### src/rtl/pc_unit_ras_pkg.sv
// rtl/pc_unit_ras_pkg.sv - shared PC-source encodings for the fetch-stage PC unit
package pc_unit_ras_pkg;

    // Next-PC source select; codes 6 and 7 are unused and fall back to sequential fetch.
    typedef enum logic [2:0] {
        PC_DEFAULT = 3'd0,
        PC_IMM     = 3'd1,
        PC_SGN_IMM = 3'd2,
        PC_CALL    = 3'd3,
        PC_RET     = 3'd4,
        PC_REG     = 3'd5
    } pc_src_e;

    localparam int unsigned PC_SRC_W = 3;

endpackage

### src/rtl/pc_unit_ras_return_address_stack.sv
// rtl/pc_unit_ras_return_address_stack.sv - circular return-address stack with overflow/underflow pulses
module return_address_stack #(
    parameter int WIDTH = 16,
    parameter int DEPTH = 4,
    localparam int CW = $clog2(DEPTH + 1),
    localparam int PW = $clog2(DEPTH)
) (
    input  logic             clock,
    input  logic             reset_n,
    input  logic             push,
    input  logic             pop,
    input  logic [WIDTH-1:0] push_data,
    output logic [WIDTH-1:0] pop_data,
    output logic [CW-1:0]    count,
    output logic             overflow,
    output logic             underflow
);

    logic [WIDTH-1:0] r_mem [DEPTH];
    logic [PW-1:0]    r_top;
    logic [CW-1:0]    r_count;
    logic             r_overflow;
    logic             r_underflow;

    logic [PW-1:0]    w_top_inc;
    logic [PW-1:0]    w_top_dec;
    logic             w_full;
    logic             w_empty;

    // Pointer wrap is explicit so non-power-of-two depths stay in range.
    assign w_top_inc = (r_top == PW'(DEPTH - 1)) ? '0 : r_top + PW'(1);
    assign w_top_dec = (r_top == '0) ? PW'(DEPTH - 1) : r_top - PW'(1);
    assign w_full    = (r_count == CW'(DEPTH));
    assign w_empty   = (r_count == '0);

    assign pop_data  = r_mem[r_top];
    assign count     = r_count;
    assign overflow  = r_overflow;
    assign underflow = r_underflow;

    // Entry storage: a push when full lands on the oldest slot, which silently drops it.
    always_ff @(posedge clock) begin
        if (push) begin
            r_mem[w_top_inc] <= push_data;
        end
    end

    // Top pointer, occupancy and one-cycle status pulses.
    always_ff @(posedge clock or negedge reset_n) begin
        if (!reset_n) begin
            r_top       <= '0;
            r_count     <= '0;
            r_overflow  <= 1'b0;
            r_underflow <= 1'b0;
        end else begin
            r_overflow  <= push && w_full;
            r_underflow <= pop && w_empty;
            if (push) begin
                r_top <= w_top_inc;
                if (!w_full) begin
                    r_count <= r_count + CW'(1);
                end
            end else if (pop && !w_empty) begin
                r_top   <= w_top_dec;
                r_count <= r_count - CW'(1);
            end
        end
    end

endmodule

### src/rtl/pc_unit_ras.sv
// rtl/pc_unit_ras.sv - fetch PC register with next-PC select and return-address stack
module pc_unit_ras
    import pc_unit_ras_pkg::*;
#(
    parameter int                  PC_WIDTH     = 16,
    parameter int                  RAS_DEPTH    = 4,
    parameter logic [PC_WIDTH-1:0] RESET_VECTOR = '0,
    parameter logic [PC_WIDTH-1:0] PC_STEP      = PC_WIDTH'(1),
    localparam int                 CW           = $clog2(RAS_DEPTH + 1)
) (
    input  logic                clock,
    input  logic                reset_n,
    input  logic                stall,
    input  logic [2:0]          sig_pc_src,
    input  logic                branch_taken,
    input  logic [PC_WIDTH-1:0] I_TypeImmediate,
    input  logic [PC_WIDTH-1:0] J_TypeImmediate,
    input  logic [PC_WIDTH-1:0] reg_target,
    input  logic [PC_WIDTH-1:0] R7,
    output logic [PC_WIDTH-1:0] PC,
    output logic [CW-1:0]       ras_count,
    output logic                ras_overflow,
    output logic                ras_underflow
);

    logic [PC_WIDTH-1:0] r_pc;
    logic [PC_WIDTH-1:0] w_pc_seq;
    logic [PC_WIDTH-1:0] w_pc_jimm;
    logic [PC_WIDTH-1:0] w_pc_iimm;
    logic [PC_WIDTH-1:0] w_ras_top;
    logic [PC_WIDTH-1:0] w_next_pc;
    logic [CW-1:0]       w_ras_count;
    logic                w_push;
    logic                w_pop;

    // Truncating adds give the modulo-2^PC_WIDTH wrap for free.
    assign w_pc_seq  = r_pc + PC_STEP;
    assign w_pc_jimm = r_pc + J_TypeImmediate;
    assign w_pc_iimm = r_pc + I_TypeImmediate;

    assign w_push = !stall && (sig_pc_src == PC_CALL);
    assign w_pop  = !stall && (sig_pc_src == PC_RET);

    return_address_stack #(
        .WIDTH (PC_WIDTH),
        .DEPTH (RAS_DEPTH)
    ) u_ras (
        .clock     (clock),
        .reset_n   (reset_n),
        .push      (w_push),
        .pop       (w_pop),
        .push_data (w_pc_seq),
        .pop_data  (w_ras_top),
        .count     (w_ras_count),
        .overflow  (ras_overflow),
        .underflow (ras_underflow)
    );

    // Next-PC select; an empty stack falls back to R7 on return.
    always_comb begin
        w_next_pc = w_pc_seq;
        case (pc_src_e'(sig_pc_src))
            PC_IMM:     w_next_pc = w_pc_jimm;
            PC_SGN_IMM: w_next_pc = branch_taken ? w_pc_iimm : w_pc_seq;
            PC_CALL:    w_next_pc = w_pc_jimm;
            PC_RET:     w_next_pc = (w_ras_count == '0) ? R7 : w_ras_top;
            PC_REG:     w_next_pc = reg_target;
            default:    w_next_pc = w_pc_seq;
        endcase
    end

    // Fetch PC register, frozen while stalled.
    always_ff @(posedge clock or negedge reset_n) begin
        if (!reset_n) begin
            r_pc <= RESET_VECTOR;
        end else if (!stall) begin
            r_pc <= w_next_pc;
        end
    end

    assign PC        = r_pc;
    assign ras_count = w_ras_count;

endmodule

### config.mk
export PLATFORM = asap7
export DESIGN_NAME = pc_unit_ras
export DESIGN_NICKNAME = d
export VERILOG_FILES = /design/src/rtl/pc_unit_ras_pkg.sv /design/src/rtl/pc_unit_ras_return_address_stack.sv /design/src/rtl/pc_unit_ras.sv
export SDC_FILE = /design/constraint.sdc
export NUM_CORES = 1
export LEC_CHECK = 0
export BUFFER_PORTS_ARGS = -buffer_cell BUFx4_ASAP7_75t_R
export CAP_MARGIN = 20
export CORE_MARGIN = 1
export CORE_UTILIZATION = 54
export CORNER = WC
export CTS_CLUSTER_SIZE = 24
export DETAILED_ROUTE_END_ITERATION = 6
export PLACE_DENSITY = 0.83
export SKIP_CTS_REPAIR_TIMING = 1
export SYNTH_ARGS = -nofsm -noshare
export SYNTH_HDL_FRONTEND = slang
export SYNTH_SLANG_ARGS = --single-unit
### constraint.sdc
# times in ps, capacitances in fF
create_clock -name clock -period 560 [get_ports clock]
set_input_delay 28 -clock clock [delete_from_list [all_inputs] [get_ports clock]]
set_output_delay 28 -clock clock [all_outputs]
set_load 3 [all_outputs]
==> results.md, run 1 <==
* Outcome: finished with violations
* Failing checks: negative setup slack
* Drt pass-1 iters at 4
* Die Area at 234.3 um^2
* Routed length on M4 at 322 um
* RSZ-0062 raised after global routing: true
* Commonest cells after routing, fill and taps aside: BUFx4 (100), AO21x1 (99), BUFx2 (71)
* Crit. End Element: flop
* Via Count at 7863
* Distinct cells, synth at 40
* CTS tree: built
* Total global routing overflow at 0
* Placed Cells at 993
* R2r endpoint: PC[15]
* Syn avg cell area at 0.1258 um^2
* Worst vdd ir at 0.003212 V
* Die W at 15.31 um
* Largest net degree at the start of global routing at 32
* I/O pin count at 92
* Cell Area, Synth at 95.65 um^2
* First-pass GRT wire length at 3.629 mm
* Minimum hold slack at 7.677 ps
* Worst r2r path cells at 10
* Setup TNS at -308.8 ps
* Port bufs at 91
* Pwr/cell area at 9217 nW/um^2
* CP Launch Type: flop
* Fin crit period at 603.3 ps
* DRT iter0 DRCs at 284
* Yosys reg bits at 87
* Final Skew at 6.827 ps
* Antenna cells at 0
* # DRC at 0
* Commonest non-fill, non-tap cell in the layout: BUFx4
* Worst Slack Setup Final at -43.30 ps
* Max Root-Sink Buffers at 2
* Core Area at 171.5 um^2
* Setup violations, final at 15
* Clock transition at path regs at 42 ps
* M3 wire length at 1.166 mm
* All-Layer GR Usage at 0.1221
* Setup crit end: PC[15]
* Initial Util at 0.5578
* Hold Crit Class: input port to async pin
* Routed wire length at 2.309 mm
* Place WS at -47.32 ps
* H-tree Lvls at 3
* Lkg Pwr at 1238 nW
* Crit path DAT at 698 ps
* F_max at 1658 MHz
* Syn Inst Count at 760
* Critical path class: flop to flop
* M2 WL at 774 um
* Vias in the first global route at 7225
* Register-to-register setup slack at -43 ps
* Synthesis Warnings at 1
* R2r startpoint: PC[0]
* GP Congestion at 0.5839
* Die height at 15.31 um
* Share of layout cells above drive strength 1 at 0.4708
* Fin cells at 1022
* Hold Fails Final Rpt at 0
* Layout area overhead at 20.11%
* Clock Latency Late Sink at 97 ps
* Max Transition Viols Final at 0
* Max transition margin at 0.3483
* CTS root buf: BUFx4
* Worst-Margin Slew at 208.6 ps
* Antenna Nets Post-Route at 0
* Final Cycle Share at 1.077
* Post-synthesis sequential area ratio at 0.2863
* Setup crit start: PC[0]
* Worst Path Max Fanout at 3
* Final layout net count at 994
* Row count at 48
* CTS buffer count at 9
* Clk sinks at 87
* Final core utilization at 0.6700
* MaxCap Viol Count at 0
* CP required at 654 ps
* Vias/cell at 7.694
* Detail Placement HPWL at 1.799 mm
* WL/cell at 2.259 um
-- flip-flops by register name, indices dropped and copies added, names as in the netlist --
signal,count
u_ras.count,3
u_ras.overflow,1
u_ras.r_mem,64
PC,16
u_ras.r_top,2
u_ras.underflow,1
-- synth_stat cells --
cell / instances / share of area
NAND3x1: 1 / 0.0017
OR4x1: 5 / 0.0053
DFFHQNx1: 64 / 0.20
INVx1: 69 / 0.032
AND3x1: 14 / 0.013
NOR3x1: 3 / 0.0050
BUFx2: 42 / 0.032
AO22x1: 5 / 0.0069
XNOR2x1: 1 / 0.0018
AO211x2: 3 / 0.0073
NOR2x1: 56 / 0.051
AOI211x1: 2 / 0.0037
AOI22x1: 2 / 0.0030
XNOR2x2: 45 / 0.075
OA21x2: 33 / 0.035
MAJx2: 19 / 0.026
FAx1: 2 / 0.0043
OR2x2: 15 / 0.014
DFFASRHQNx1: 23 / 0.091
BUFx3: 4 / 0.0037
AO222x2: 1 / 0.0018
OAI21x1: 15 / 0.018
AO32x1: 3 / 0.0037
OA211x2: 44 / 0.054
AOI221x1: 3 / 0.0064
NAND2x1: 37 / 0.034
TIEHIx1: 1 / 0.00046
XOR2x2: 18 / 0.030
OR3x1: 26 / 0.024
AO21x1: 99 / 0.091
AND5x1: 1 / 0.0012
OAI22x1: 1 / 0.0015
AOI21x1: 3 / 0.0037
AND4x1: 2 / 0.0021
OA222x2: 1 / 0.0018
OA22x2: 12 / 0.018
AO221x1: 32 / 0.049
OA31x2: 3 / 0.0069
AND2x2: 49 / 0.045
OR5x1: 1 / 0.0012
-- worst max-delay path: stages (launching register included) --
cell	delay (ps)
DFFASRHQNx1	119
BUFx3	45
OR4x1	62
OR3x1	55
OR3x1	52
OR3x1	48
OR3x1	53
XNOR2x1	41
AO32x1	52
OA21x2	39
AO211x2	34
-- worst min-delay path by stage --
stage                        from  endpoint  slack, ps  cells after the start
final                     reset_n     PC[3]          8                      3
after floorplan           reset_n     PC[0]       -0.2                      0
after global routing      reset_n     PC[3]          7                      3
after CTS                 reset_n     PC[3]        -61                      1
after global placement    reset_n     PC[3]         55                      1
after detailed placement  reset_n     PC[3]         54                      1
-- power breakdown --
group | total, mW | internal [mW] | switching [mW]
clock | 0.127 | 0.0738 | 0.0535
sequential | 0.308 | 0.260 | 0.0480
combinational | 0.623 | 0.350 | 0.272
total | 1.06 | 0.684 | 0.374
-- stage by stage --
| step | cell area [um^2] | power, mW |
|---|---|---|
| final | 114.9 | 1.059 |
| after global routing | 114.9 | 1.092 |
| after CTS | 113.7 | 1.047 |
| after detailed placement | 110.8 | 0.9227 |
| after global placement | 110.8 | 0.9125 |
| after floorplan | 96.72 | 0.8063 |
-- layer usage --
metal / GRT usage / share of wire / vias to the layer above
M1: - / - / 2960
M2: 0.2728 / 0.34 / 4216
M3: 0.2572 / 0.50 / 639
M4: 0.03865 / 0.14 / 48
M5: 0.02260 / 0.020 / 0
M6: 0 / 0 / 0
M7: 0 / 0 / -
-- cells by family after synthesis --
logic type / count (synthesis) / share of synthesized area
compound gates: 262 / 0.3114
simple gates: 210 / 0.1968
buf+inv: 115 / 0.06723
flops: 87 / 0.2863
xor+xnor: 64 / 0.1075
fa+ha+maj: 21 / 0.03034
other cells: 1 / 0.0004573
-- cell type report --
type / count / area (um^2)
tap: 96 / 2.799
clock inverter: 2 / 0.4228
timing repair buffer: 174 / 15.82
sequential: 87 / 27.38
multi-input combinational: 557 / 61.86
clock buffer: 14 / 2.508
inverter: 69 / 3.076
tie: 23 / 1.006
fill: 834 / 56.59
No activity file was read; power rests on OpenSTA's default activity.
==> run 2, diff against run 1 <==
--- a/config.mk
+++ b/config.mk
@@ -14,6 +14,7 @@
 export DETAILED_ROUTE_END_ITERATION = 6
 export PLACE_DENSITY = 0.83
 export SKIP_CTS_REPAIR_TIMING = 1
+export SKIP_LAST_GASP = 1
 export SYNTH_ARGS = -nofsm -noshare
 export SYNTH_HDL_FRONTEND = slang
 export SYNTH_SLANG_ARGS = --single-unit
==> run 2 against run 1 <==
Effect of this change:
- the run still ends with negative setup slack unresolved
- highest routed layer unchanged
- critical path type unchanged
- hold slack is the same
- count of clock-buffer cells in the layout is the same
- utilization is essentially flat
==> results.md, run 2 (synthesized netlist as in run 1, its figures left out) <==
* Outcome: finished with violations
* Failing checks: negative setup slack
* Setup crit start: PC[0]
* Core Area at 171.5 um^2 (unchanged)
* Worst vdd ir at 0.003212 V (about the same)
* Vias in the first global route at 7225 (unchanged)
* Drt pass-1 iters at 4 (unchanged)
* Slowest-stage cell, CP: DFFASRHQNx1
* Commonest non-fill, non-tap cell in the layout: BUFx4
* Commonest cells after routing, fill and taps aside: BUFx4 (100), AO21x1 (99), BUFx2 (72)
* Worst-Margin Slew at 208.6 ps (unchanged)
* Final Cycle Share at 1.077 (unchanged)
* Clock Latency Late Sink at 97 ps (about the same)
* Most used cell, CP: OR3x1
* GP Congestion at 0.5839 (unchanged)
* CTS buffer count at 9 (unchanged)
* Port bufs at 91 (unchanged)
* Total global routing overflow at 0 (unchanged)
* Placed Cells at 993 (unchanged)
* Antenna cells at 0 (unchanged)
* Share of layout cells above drive strength 1 at 0.4708 (unchanged)
* Die height at 15.31 um (unchanged)
* Routed length on M4 at 322 um (unchanged)
* Pwr/cell area at 9216 nW/um^2 (about the same)
* Worst Slack Setup Final at -43.30 ps (unchanged)
* DRT iter0 DRCs at 284 (unchanged)
* CTS root buf: BUFx4
* Post-route cell area at 114.9 um^2 (about the same)
* Max Transition Viols Final at 0 (unchanged)
* Die W at 15.31 um (unchanged)
* R2r startpoint: PC[0]
* Fin crit period at 603.3 ps (unchanged)
* CTS tree: built
* Dpl cell area at 110.8 um^2 (unchanged)
* First-pass GRT wire length at 3.629 mm (unchanged)
* Crit path DAT at 698 ps (about the same)
* Max transition margin at 0.3483 (unchanged)
* CP Cell Sequence: BUFx3 > OR4x1 > OR3x1 > OR3x1 > OR3x1 > OR3x1 > XNOR2x1 > AO32x1 > OA21x2 > AO211x2
* H-tree Lvls at 3 (unchanged)
* Largest register FFs at 64 (unchanged)
* Layout area overhead at 20.09% (about the same)
* Fillers at 835 (+0.12%)
* Switching Fraction at 0.3529 (about the same)
* Setup TNS at -308.3 ps (+0.4640 ps)
* # DRC at 0 (unchanged)
* RSZ-0062 raised after global routing: true
* Hold Fails Final Rpt at 0 (unchanged)
* Antenna Nets Post-Route at 0 (unchanged)
* Row count at 48 (unchanged)
* Setup violations, final at 15 (unchanged)
* Fin cells at 1022 (unchanged)
* Clk sinks at 87 (unchanged)
* Register name with the most flops: u_ras.r_mem
* Largest net degree at the start of global routing at 32 (unchanged)
* Via Count at 7863 (unchanged)
* M2 WL at 774 um (unchanged)
* CP Launch Type: flop
* Max Root-Sink Buffers at 2 (unchanged)
* WL/cell at 2.259 um (unchanged)
* Routed wire length at 2.309 mm (unchanged)
* Final Skew at 6.827 ps (unchanged)
* F_max at 1658 MHz (unchanged)
* Place WS at -47.32 ps (unchanged)
* All-Layer GR Usage at 0.1221 (unchanged)
* Crit. End Element: flop
* Int Pwr at 0.6838 mW (about the same)
* I/O pin count at 92 (unchanged)
* Lkg Pwr at 1237 nW (about the same)
* P_sw at 0.3736 mW (about the same)
* Die Area at 234.3 um^2 (unchanged)
* CP required at 654 ps (about the same)
* Final layout net count at 994 (unchanged)
* Vias/cell at 7.694 (unchanged)
* Critical path class: flop to flop
* MaxCap Viol Count at 0 (unchanged)
* Sequential share of power at 0.291 (about the same)
* Initial Util at 0.5578 (unchanged)
* Hold Crit Class: input port to async pin
* Final core utilization at 0.6699 (about the same)
* Clock power frac at 0.120 (about the same)
* Combinational power share at 0.588 (about the same)
* Worst Path Max Fanout at 3 (unchanged)
* Largest stage delay, worst path at 119 ps (about the same)
* M3 wire length at 1.166 mm (unchanged)
* Clock transition at path regs at 42 ps (about the same)
* Detail Placement HPWL at 1.799 mm (unchanged)
[run 2: cell count changes in the layout (fill, tap and decap cells not counted)]
cell   before  now
BUFx2      71   72
BUFx3       8    7
[run 2: power by group through the flow]
stage / combinational, mW / clock (mW) / sequential, mW
floorplan: 0.501 / 0 / 0.305
global placement: 0.600 / 0 / 0.313
detailed placement: 0.608 / 0 / 0.315
CTS: 0.611 / 0.128 / 0.309
global route: 0.647 / 0.131 / 0.313
finish: 0.623 / 0.127 / 0.308
[run 2: stage by stage]
step	power (mW)	hold WS (ps)
2_1_floorplan	0.8063	-0.2478
5_1_grt	1.092	7.045
3_5_place_dp	0.9227	54.12
3_3_place_gp	0.9125	54.71
6_report	1.059	7.677
4_1_cts	1.047	-60.99
[run 2: path summary, 6_finish.rpt]
check | endpoint | slack, ps | depth (start not counted)
min in group clock | PC[0] | 14 | 4
max in group asynchronous | PC[10] | 497 | 3
max | PC[15] | -43 | 10
max reg2reg | PC[15] | -43 | 10
min reg2reg | u_ras.r_mem[2][13] | 97 | 2
min | PC[3] | 8 | 3
[run 2: layer usage]
metal,share of wire,track usage
M7,0,0
M4,0.14,0.03865
M3,0.50,0.2572
M2,0.34,0.2728
M5,0.020,0.02260
M6,0,0
[run 2: area by class of cell]
cell class	count	area [um^2]	share of cell area
clock buffer	14	2.508	0.02183
clock inverter	2	0.4228	0.003681
inverter	69	3.076	0.02678
multi-input combinational	557	61.86	0.5386
sequential	87	27.38	0.2384
tap	96	2.799	0.02437
tie	23	1.006	0.008759
timing repair buffer	174	15.80	0.1376
[run 2: worst max-delay path: cells and delay by family, from the launching register on]
family / cells / cell delay, ps
buffers and inverters: 1 / 45
AO/OA/AOI/OAI: 3 / 125
flip-flops: 1 / 119
XOR/XNOR: 1 / 41
AND/OR/NAND/NOR: 5 / 270
==> run 3, diff against run 2 <==
--- a/config.mk
+++ b/config.mk
@@ -8,11 +8,12 @@
 export BUFFER_PORTS_ARGS = -buffer_cell BUFx4_ASAP7_75t_R
 export CAP_MARGIN = 20
 export CORE_MARGIN = 1
-export CORE_UTILIZATION = 54
+export CORE_UTILIZATION = 35
 export CORNER = WC
 export CTS_CLUSTER_SIZE = 24
 export DETAILED_ROUTE_END_ITERATION = 6
-export PLACE_DENSITY = 0.83
+export PLACE_DENSITY = 0.58
+export RECOVER_POWER = 50
 export SKIP_CTS_REPAIR_TIMING = 1
 export SKIP_LAST_GASP = 1
 export SYNTH_ARGS = -nofsm -noshare
==> run 3 against run 2 <==
Effect of this change:
- the run still ends with negative setup slack unresolved
- hold slack gained 1.2 ps
- global-route usage shrank 3.7 points
- final cell count rose by 4.0%
- register-to-register slack lost 6 ps
- largest power group unchanged
- clock skew up 1.3 ps
- sequential share of layout area is 0.37 points lower
==> results.md, run 3 (synthesized netlist as in run 1, its figures left out) <==
* Outcome: finished with violations
* CP Cell Sequence: BUFx3 > OR4x1 > OR3x1 > OR3x1 > OR3x1 > OR3x1 > XNOR2x1 > AO221x1 > OA21x2 > AO211x2
* Worst Path Max Fanout at 4 (+1)
* R2r startpoint: PC[0]
* Via Count at 7600 (-3.3%)
* Max transition margin at 0.3548 (+0.006562)
* Largest stage delay, worst path at 127 ps (+9 ps)
* Clock Latency Late Sink at 99 ps (+2 ps)
* # DRC at 0 (unchanged)
* Setup TNS at -561.5 ps (-253.1 ps)
* Largest net degree at the start of global routing at 24 (-25%)
* Most used cell, CP: OR3x1
* Die W at 18.53 um (+21%)
* MaxCap Viol Count at 0 (unchanged)
* Worst r2r path cells at 10 (unchanged)
* Placed Cells at 1033 (+4.0%)
* Vias in the first global route at 6871 (-4.9%)
* Max Root-Sink Buffers at 2 (unchanged)
* CTS buffer count at 9 (unchanged)
* Worst-Margin Slew at 206.5 ps (-2.100 ps)
* CTS root buf: BUFx4
* Commonest cells after routing, fill and taps aside: BUFx4 (100), AO21x1 (99), BUFx2 (89)
* Clock transition at path regs at 46 ps (+4 ps)
* All-Layer GR Usage at 0.08477 (-0.03734)
* Crit path DAT at 682 ps (-16 ps)
* RSZ-0062 raised after global routing: true
* Final Cycle Share at 1.088 (+0.01055)
* Vias/cell at 7.150 (-7.1%)
* Routed wire length at 2.427 mm (+5.1%)
* Die height at 18.53 um (+21%)
* Core Area at 266.8 um^2 (+56%)
* Hold Fails Final Rpt at 0 (unchanged)
* Antenna cells at 0 (unchanged)
* Failing checks: negative setup slack
* Register name with the most flops: u_ras.r_mem
* Lkg Pwr at 1250 nW (+1.0%)
* Fin cells at 1063 (+4.0%)
* Total global routing overflow at 0 (unchanged)
* Minimum hold slack at 8.914 ps (+1.237 ps)
* Drt pass-1 iters at 4 (unchanged)
* Largest register FFs at 64 (unchanged)
* CP required at 633 ps (-22 ps)
* Hold Crit Class: input port to async pin
* Fin crit period at 609.2 ps (+5.907 ps)
* R2r endpoint: PC[15]
* Register-to-register setup slack at -49 ps (-6 ps)
* Crit. End Element: flop
* Worst Slack Setup Final at -49.21 ps (-5.907 ps)
* CP Launch Type: flop
* Slowest-stage cell, CP: DFFASRHQNx1
* Max Transition Viols Final at 0 (unchanged)
* I/O pin count at 92 (unchanged)
* CTS tree: built
* Worst vdd ir at 0.002413 V (-25%)
* Initial Util at 0.3585 (-0.1994)
* Final core utilization at 0.4372 (-0.2327)
* First-pass GRT wire length at 3.676 mm (+1.3%)
* DRT iter0 DRCs at 173 (-39%)
* Final Skew at 8.163 ps (+1.337 ps)
* Port bufs at 91 (unchanged)
* Commonest non-fill, non-tap cell in the layout: BUFx4
* Final layout net count at 1011 (+1.7%)
* GP Congestion at 0.5607 (-4.0%)
* H-tree Lvls at 3 (unchanged)
* WL/cell at 2.283 um (+1.1%)
* Die Area at 343.4 um^2 (+47%)
* Row count at 60 (+25%)
* Detail Placement HPWL at 1.903 mm (+5.8%)
* Setup violations, final at 23 (+8)
* Layout area overhead at 21.97%
* Critical path class: flop to flop
* Antenna Nets Post-Route at 0 (unchanged)
* F_max at 1641 MHz (-0.97%)
* Pwr/cell area at 9000 nW/um^2 (-2.3%)
* Clk sinks at 87 (unchanged)
* Share of layout cells above drive strength 1 at 0.4793 (+0.008479)
[run 3: how the worst max path moves through the flow]
stage	startpoint	to	slack, ps	cells past startpoint
final	PC[0]	PC[15]	-49	10
after global routing	PC[0]	PC[12]	-61	12
after CTS	PC[0]	PC[10]	-46	12
after detailed placement	PC[0]	PC[12]	-39	12
after global placement	PC[0]	PC[12]	-36	12
after floorplan	PC[2]	PC[15]	-75	11
[run 3: layout make-up]
| cell class | count | area (um^2) |
|---|---|---|
| clock buffers | 12 | 1.997 |
| inverters | 69 | 3.076 |
| flip-flops and latches | 87 | 27.38 |
| fillers | 1392 | 150.2 |
| multi-input cells | 557 | 61.91 |
| well taps | 120 | 3.499 |
| repair buffers | 191 | 16.94 |
| tie cells | 23 | 1.006 |
| clock inverters | 4 | 0.8456 |
[run 3: report_power, final]
group	switching [mW]	leakage (nW)	internal, mW
Clock	0.0572	46.2	0.0606
Sequential	0.0485	258	0.260
Combinational	0.269	946	0.354
[run 3: metrics by stage]
stage	setup slack [ps]	power (mW)	area, um^2
after floorplan	-74.56	0.8063	96.72
after global placement	-35.69	0.9322	112.8
after detailed placement	-38.98	0.9323	112.8
after CTS	-46.03	1.047	115.6
after global routing	-60.84	1.089	116.7
final	-49.21	1.050	116.7
[run 3: worst max-delay path, delay by kind of cell, from the launching register on]
| family | cells | cell delay (ps) |
|---|---|---|
| flip-flops | 1 | 127 |
| AND/OR/NAND/NOR | 5 | 273 |
| AO/OA/AOI/OAI | 3 | 110 |
| XOR/XNOR | 1 | 27 |
| buffers and inverters | 1 | 45 |
[run 3: per-layer routing]
layer  vias to the layer above  GRT usage  routed length, um
M1                        2994          -                  -
M2                        4191     0.1976                996
M3                         337     0.1757               1202
M4                          78    0.01671                156
M5                           0    0.02113                 72
M6                           0          0                  0
M7                           -          0                  0
